--- src/rtl/sram_mem_sequencer.sv ---
// Sequences one 32-bit MEM-stage access into two half-word cycles on a 16-bit async SRAM.
// Optional build macro: SRAM_POSTED_WRITE_EN (writes run in the background without freezing).
module sram_mem_sequencer #(
    parameter int unsigned WAIT_CYCLES = 3,
    parameter logic [31:0] BASE_ADDR   = 32'd1024
) (
    input  logic        clk,
    input  logic        rst,
    input  logic        mem_read,
    input  logic        mem_write,
    input  logic [31:0] address,
    input  logic [31:0] write_data,
    output logic [31:0] read_data,
    output logic        ready,
    output logic [17:0] sram_addr,
    output logic [15:0] sram_dq_out,
    input  logic [15:0] sram_dq_in,
    output logic        sram_dq_oe,
    output logic        sram_we_n
);

    if (WAIT_CYCLES < 1 || WAIT_CYCLES > 15) begin : g_bad_wait
        $error("WAIT_CYCLES must be in 1..15");
    end

    typedef enum logic [1:0] {
        S_IDLE,
        S_LOW,
        S_HIGH,
        S_DONE
    } state_t;

    localparam logic [3:0] LAST_CNT = 4'(WAIT_CYCLES - 1);

    state_t      state_q, state_d;
    logic [3:0]  cnt_q, cnt_d;
    logic [16:0] word_q, word_d;
    logic [31:0] wdata_q, wdata_d;
    logic        op_write_q, op_write_d;
    logic [31:0] read_data_q, read_data_d;

    logic [31:0] off;
    logic        req;
    logic        last;
    logic        hi;
    logic        unused_off_bits;

    assign off             = address - BASE_ADDR;
    assign unused_off_bits = ^{off[31:19], off[1:0]};
    assign req             = mem_read | mem_write;
    assign last            = (cnt_q == LAST_CNT);
    assign hi              = (state_q == S_HIGH);
    assign read_data       = read_data_q;

    always_ff @(posedge clk or posedge rst) begin
        if (rst) begin
            state_q     <= S_IDLE;
            cnt_q       <= '0;
            word_q      <= '0;
            wdata_q     <= '0;
            op_write_q  <= 1'b0;
            read_data_q <= '0;
        end else begin
            state_q     <= state_d;
            cnt_q       <= cnt_d;
            word_q      <= word_d;
            wdata_q     <= wdata_d;
            op_write_q  <= op_write_d;
            read_data_q <= read_data_d;
        end
    end

    always_comb begin
        state_d     = state_q;
        cnt_d       = cnt_q;
        word_d      = word_q;
        wdata_d     = wdata_q;
        op_write_d  = op_write_q;
        read_data_d = read_data_q;
        ready       = 1'b0;
        sram_we_n   = 1'b1;
        sram_dq_oe  = 1'b0;
        sram_dq_out = '0;
        sram_addr   = {word_q, 1'b0};

        case (state_q)
            S_IDLE: begin
`ifdef SRAM_POSTED_WRITE_EN
                ready = mem_write | ~mem_read;
`else
                ready = ~req;
`endif
                if (req) begin
                    word_d     = off[18:2];
                    wdata_d    = write_data;
                    op_write_d = mem_write;
                    cnt_d      = '0;
                    state_d    = S_LOW;
                end
            end

            S_LOW, S_HIGH: begin
                sram_addr = {word_q, hi};
                if (op_write_q) begin
                    sram_we_n   = 1'b0;
                    sram_dq_oe  = 1'b1;
                    sram_dq_out = hi ? wdata_q[31:16] : wdata_q[15:0];
`ifdef SRAM_POSTED_WRITE_EN
                    // Background write: only a new request has to wait.
                    ready = ~req;
`endif
                end else if (last) begin
                    if (hi) begin
                        read_data_d[31:16] = sram_dq_in;
                    end else begin
                        read_data_d[15:0] = sram_dq_in;
                    end
                end
                if (last) begin
                    cnt_d   = '0;
                    state_d = hi ? S_DONE : S_HIGH;
                end else begin
                    cnt_d = cnt_q + 4'd1;
                end
            end

            S_DONE: begin
`ifdef SRAM_POSTED_WRITE_EN
                ready = op_write_q ? ~req : 1'b1;
`else
                ready = 1'b1;
`endif
                state_d = S_IDLE;
            end

            default: begin
                state_d = S_IDLE;
            end
        endcase
    end

endmodule

--- config.mk ---
export PLATFORM = ihp-sg13g2
export DESIGN_NAME = sram_mem_sequencer
export DESIGN_NICKNAME = d
export VERILOG_FILES = /design/src/rtl/sram_mem_sequencer.sv
export SDC_FILE = /design/constraint.sdc
export NUM_CORES = 1
export LEC_CHECK = 0
export BUFFER_PORTS_ARGS = -buffer_cell sg13g2_buf_2
export CAP_MARGIN = 20
export CORE_AREA = 24 24 142 145
export CTS_BUF_LIST = sg13g2_buf_8
export DETAILED_ROUTE_END_ITERATION = 10
export DIE_AREA = 0 0 166 169
export PLACE_DENSITY = 0.81
export RECOVER_POWER = 50
export SYNTH_ARGS = -nofsm -noshare
export SYNTH_HDL_FRONTEND = slang
export SYNTH_SLANG_ARGS = --single-unit
--- constraint.sdc ---
create_clock -name clk -period 2.6 [get_ports clk]
set_clock_uncertainty 0.1 [all_clocks]
set_input_delay 0.52 -clock clk [delete_from_list [all_inputs] [get_ports clk]]
set_output_delay 0.52 -clock clk [all_outputs]
set_load 0.05 [all_outputs]
==> impl_metrics.tcl, run 1 <==
set metrics [dict create \
    ff2ff_path_depth 6 \
    crit_path_end "sram_dq_out[15]" \
    port_buffers 137 \
    worstMarginPinSlew_ps 415 \
    hold_class "reg -> reg" \
    use_metal2_pct 15.8 \
    yosysSeqAreaShare_pct 62.8 \
    rsz0062_at_grt "no" \
    slew_viol_final 0 \
    synth_cells 296 \
    place_congestion 0.575 \
    numClockSinks 88 \
    violations "max-fanout violations" \
    fin_setup_tns_ps 0 \
    antenna_found_initial 0 \
    drt_pass1_iterations 4 \
    arrival_ps 1400 \
    drtAntennaViolNets 0 \
    cts_tree "done" \
    synth_comb_area_leader "multiplexers" \
    maxSlewHeadroom_pct 83.4 \
    dpl.hpwl_mm 11.5 \
    area_growth_pct 24.7 \
    synth-compound-area-share_pct 4.12 \
    htreeDepth 4 \
    yosys_register_bits 88 \
    final_cell_count_no_fill 479 \
    gr-usage-metal3_pct 11.6 \
    drv_fanout 1 \
    p_leak_uw 0.380 \
    syn_nets 380 \
    worstSetupEndpointType "primary output" \
    clkLatencyLatePin_ps 220 \
    r2r-start "state_q[1]" \
    min_from "word_q[16]" \
    die_y_um 169 \
    io_pins 153 \
    fin_nets 557 \
    detail_route.vias_per_cell 5.53 \
    nWellTaps 0 \
    syn_area_um2 6870 \
    cts_setup_buffers 0 \
    die_x_um 166 \
    rows 31 \
    cp.required_ps 1980 \
    synthSimpleGateAreaFrac_pct 8.35 \
    synth.area.mux_share_pct 20.2 \
    grt_usage_pct 6.73 \
    core_area_um2 13800 \
    r2r-end "read_data[17]" \
    cts_buffer_depth 2 \
    cts_hold_buffers 0 \
    busiest_layer "Metal2" \
    wl_per_cell_um 29.3 \
    yosysWarnings 1 \
    die_area_um2 28100 \
    synthXorXnorAreaFrac_pct 1.69 \
    drv_cap 0 \
    clock.fmax_mhz 496 \
    initial_core_util_pct 49.8 \
    drive_above_1_share_pct 23.2 \
    drc 0 \
    clkTransAtPathRegs_ps 30 \
    root_buffer "buf_8" \
    avgSynthCellArea_um2 23.2 \
    grt_pass1_vias 2971 \
    status "finished, violations left" \
    register_area_um2 4310 \
    drt_wl_total_mm 14.1 \
    setup_slack_ps 584 \
    hold_viol 0 \
    grt_overflow 0 \
    min_period_ps 2020 \
    synthDistinctLibCells 24 \
    path_class "reg -> out" \
    n_antenna_cell 0 \
    crit_path_max_fanout 8 \
    first_iter_violations 84 \
    cts_resized 0 \
    finalCritPeriodShare_pct 77.6 \
    startpoint "state_q[1]" \
    multi_input_area_um2 2340 \
    num_vias 2650 \
    place_inst 454 \
    grt_pass1_wl_mm 21.1 \
    grt_util_metal4_pct 0 \
    grt_max_degree 17 \
    start_kind "flip-flop" \
    cts_buffers 17 \
    fillers 699 \
    regToRegSetupSlack_ps 730 \
    p_per_area_nw_per_um2 646 \
    pre_cts_slack_ps 784 \
    setup-violations-final 0 \
    vdd_drop_max_mv 8.87 \
]
[layout make-up]
cell class | instances | area share, %
sequential | 88 | 50.4
inverter | 8 | 0.572
timing repair buffer | 172 | 16.5
clock buffer | 17 | 4.69
multi-input combinational | 186 | 27.4
clock inverter | 8 | 0.509
[logic make-up (layout without fill, tap and decap cells)]
| family | after synthesis | count (layout) |
|---|---|---|
| compound gates | 31 | 31 |
| mux | 76 | 76 |
| flops | 88 | 88 |
| simple gates | 71 | 71 |
| xor+xnor | 8 | 8 |
| buf+inv | 22 | 205 |
[critical path, cell delays in order, from the launching register on]
cell and delay [ps]:
dfrbpq_1 230, nand2b_1 190, nand2_1 120, nand2_1 160, buf_1 190, a21oi_1 110, buf_2 170
[layout by cell type, fill, tap and decap left out, types with 14 or more instances in the layout]
cell / count
mux2_1: 72
inv_1: 15
dfrbpq_1: 88
nor2_1: 14
buf_8: 17
nand2_1: 40
buf_2: 89
buf_1: 83
a21oi_1: 27
[per-stage QoR]
stage	hold WS, ps	power [µW]	util [%]	area, µm²
after global routing	219	5780	62.1	8560
after global placement	193	4780	59.7	8220
final	204	5530	62.1	8560
after detailed placement	201	4830	59.7	8220
after floorplan	194	4240	-	6870
after CTS	207	5660	62.9	8670
[sequential cells by signal (all words and copies together) (netlist names)]
signal,count
state_q,2
cnt_q,4
read_data,32
word_q,17
wdata_q,32
op_write_q,1
[power by group]
group / total, µW / internal [µW] / switching [µW]
Clock: 816 / 485 / 331
Sequential: 2860 / 2650 / 205
Combinational: 1860 / 650 / 1210
Total: 5530 / 3790 / 1740
[worst min-delay path by stage]
stage                     slack, ps            to  depth (start not counted)
after global placement          190    word_q[16]                          2
after floorplan                 190      cnt_q[0]                          1
after global routing            220  read_data[0]                          1
after detailed placement        200    word_q[15]                          2
final                           200    word_q[16]                          2
after CTS                       210    word_q[16]                          2
[synth_stat cells (all sizes together)]
| library cell | number | area [µm²] |
|---|---|---|
| a21oi | 27 | 245 |
| a22oi | 1 | 10.8 |
| and2 | 1 | 9.07 |
| buf | 14 | 147 |
| dfrbpq | 88 | 4310 |
| inv | 8 | 49.0 |
| mux2 | 76 | 1390 |
| nand2 | 40 | 290 |
| nand2b | 2 | 18.1 |
| nand3b | 1 | 12.7 |
| nor2 | 14 | 102 |
| nor2b | 5 | 45.4 |
| nor3 | 5 | 59.9 |
| nor4 | 2 | 21.8 |
| o21ai | 3 | 27.2 |
| or4 | 1 | 14.5 |
| xnor2 | 5 | 72.6 |
| xor2 | 3 | 43.5 |
[metal layers]
layer / routed length [µm] / part of all wire [%]
Metal4: 39 / 0.28
Metal2: 7450 / 53
Metal5: 0 / 0
Metal3: 6560 / 47
Power figures use the tool's default switching activity.
==> run 2, diff against run 1 <==
Clock period 2.6 ns to 2.1 ns, I/O delays scaled along.
==> impl_metrics.tcl, run 2 (synthesis gave the netlist of run 1 again) <==
set metrics [dict create \
    core_area_um2 13800 \
    drt_pass1_iterations 4 \
    min_period_ps 1940 \
    ff2ff_path_depth 5 \
    detail_route.vias_per_cell 5.46 \
    clkLatencyLatePin_ps 220 \
    p_per_area_nw_per_um2 799 \
    drc 0 \
    grt_usage_pct 6.85 \
    wl_per_cell_um 30.1 \
    fillers 688 \
    clkTransAtPathRegs_ps 30 \
    cts_hold_buffers 0 \
    pwr-share-seq_pct 51.2 \
    place_congestion 0.570 \
    busiest_layer "Metal2" \
    grt_pass1_vias 2951 \
    die_x_um 166 \
    dpl.hpwl_mm 11.9 \
    maxSlewHeadroom_pct 82.1 \
    worstSetupEndpointType "primary output" \
    grt_util_metal4_pct 0 \
    area_growth_pct 26.0 \
    cts_resized 0 \
    crit_path_end "sram_dq_out[8]" \
    r2r-end "read_data[13]" \
    path_class "reg -> out" \
    vdd_drop_max_mv 8.71 \
    hold_viol 0 \
    die_area_um2 28100 \
    drt_wl_total_mm 14.5 \
    drtAntennaViolNets 0 \
    p_leak_uw 0.380 \
    rows 31 \
    p_total_uw 6910 \
    cts_tree "done" \
    placed_area_um2 8260 \
    p_switching_uw 2180 \
    crit_path_max_fanout 8 \
    initial_core_util_pct 49.8 \
    first_iter_violations 113 \
    use_metal2_pct 16.4 \
    rsz0062_at_grt "no" \
    grt_overflow 0 \
    hold_class "reg -> reg" \
    cts_buffers 17 \
    startpoint "state_q[1]" \
    fin_nets 559 \
    pwr-share-comb_pct 34.2 \
    finalCritPeriodShare_pct 92.3 \
    violations "max-fanout violations" \
    finalInstanceArea_um2 8650 \
    drv_cap 0 \
    worstMarginPinSlew_ps 449 \
    num_vias 2626 \
    drive_above_1_share_pct 28.3 \
    fin_setup_tns_ps 0 \
    htreeDepth 4 \
    die_y_um 169 \
    port_buffers 137 \
    whs_ps 210 \
    n_antenna_cell 0 \
    drv_fanout 1 \
    netSwitchingFraction_pct 31.5 \
    cts_buffer_depth 2 \
    r2r-start "cnt_q[1]" \
    cts_setup_buffers 0 \
    start_kind "flip-flop" \
    numClockSinks 88 \
    status "finished, violations left" \
    layout_common_cells "buf_2 (110), dfrbpq_1 (88), mux2_1 (72), buf_1 (62), nand2_1 (40)" \
    io_pins 153 \
    p_int_uw 4730 \
    gr-usage-metal3_pct 11.6 \
    grt_pass1_wl_mm 21.4 \
    grt_max_degree 17 \
    regToRegSetupSlack_ps 600 \
    clock.fmax_mhz 516 \
    root_buffer "buf_8" \
    slew_viol_final 0 \
    clock_power_share_pct 14.6 \
    cp.required_ps 1580 \
    nWellTaps 0 \
    arrival_ps 1420 \
    layout_commonest_cell "buf_2" \
    setup-violations-final 0 \
    antenna_found_initial 0 \
]
## run 2: cell count changes in the layout (fill, tap and decap cells not counted)
cell / change
buf_2: +21
buf_4: +1
nor3_1: -2
buf_1: -21
buf_8: +1
nor3_2: +2
## run 2: power by group through the flow
stage / Clock (µW) / Combinational [µW] / Sequential, µW
after detailed placement: 0 / 2440 / 3570
after global routing: 1090 / 2530 / 3610
after CTS: 1030 / 2460 / 3550
after global placement: 0 / 2400 / 3540
after floorplan: 0 / 1140 / 4100
final: 1010 / 2360 / 3540
## run 2: routing by layer
metal,wire [µm],vias to the layer above,part of all wire (%)
Metal5,0,-,0
Metal4,64,0,0.44
Metal3,6650,21,46
Metal2,7770,1158,54
Metal1,-,1447,-
## run 2: how the worst min path moves through the flow
| stage | start | endpoint | slack [ps] | cells past startpoint |
|---|---|---|---|---|
| after floorplan | cnt_q[0] | cnt_q[0] | 190 | 1 |
| after global placement | word_q[16] | word_q[16] | 190 | 2 |
| after detailed placement | word_q[11] | word_q[11] | 200 | 2 |
| after CTS | word_q[11] | word_q[11] | 210 | 2 |
| after global routing | word_q[6] | word_q[6] | 220 | 1 |
| final | word_q[13] | word_q[13] | 210 | 2 |
## run 2: layout make-up
| type | instances | area [µm²] | share of cell area [%] |
|---|---|---|---|
| Timing Repair Buffer | 174 | 1490 | 17.2 |
| Sequential cell | 88 | 4310 | 49.8 |
| Multi-Input combinational cell | 186 | 2360 | 27.3 |
| Clock buffer | 17 | 401 | 4.64 |
| Inverter | 8 | 49.0 | 0.566 |
| Clock inverter | 8 | 43.5 | 0.503 |
## run 2: through the flow
step / instances / worst slack (ps) / utilization, %
6_report: 481 / 161 / 62.8
5_1_grt: 481 / 21.8 / 62.8
4_1_cts: 481 / 148 / 63.2
3_5_place_dp: 456 / 399 / 59.9
3_3_place_gp: 456 / 429 / 59.9
2_1_floorplan: 296 / 279 / -
## run 2: worst max-delay path: stages, from the launching register on
cell      delay, ps
dfrbpq_1        220
nand2b_1        170
nand2_1         100
nand2_1         250
buf_1           190
a21oi_1         110
buf_2           170
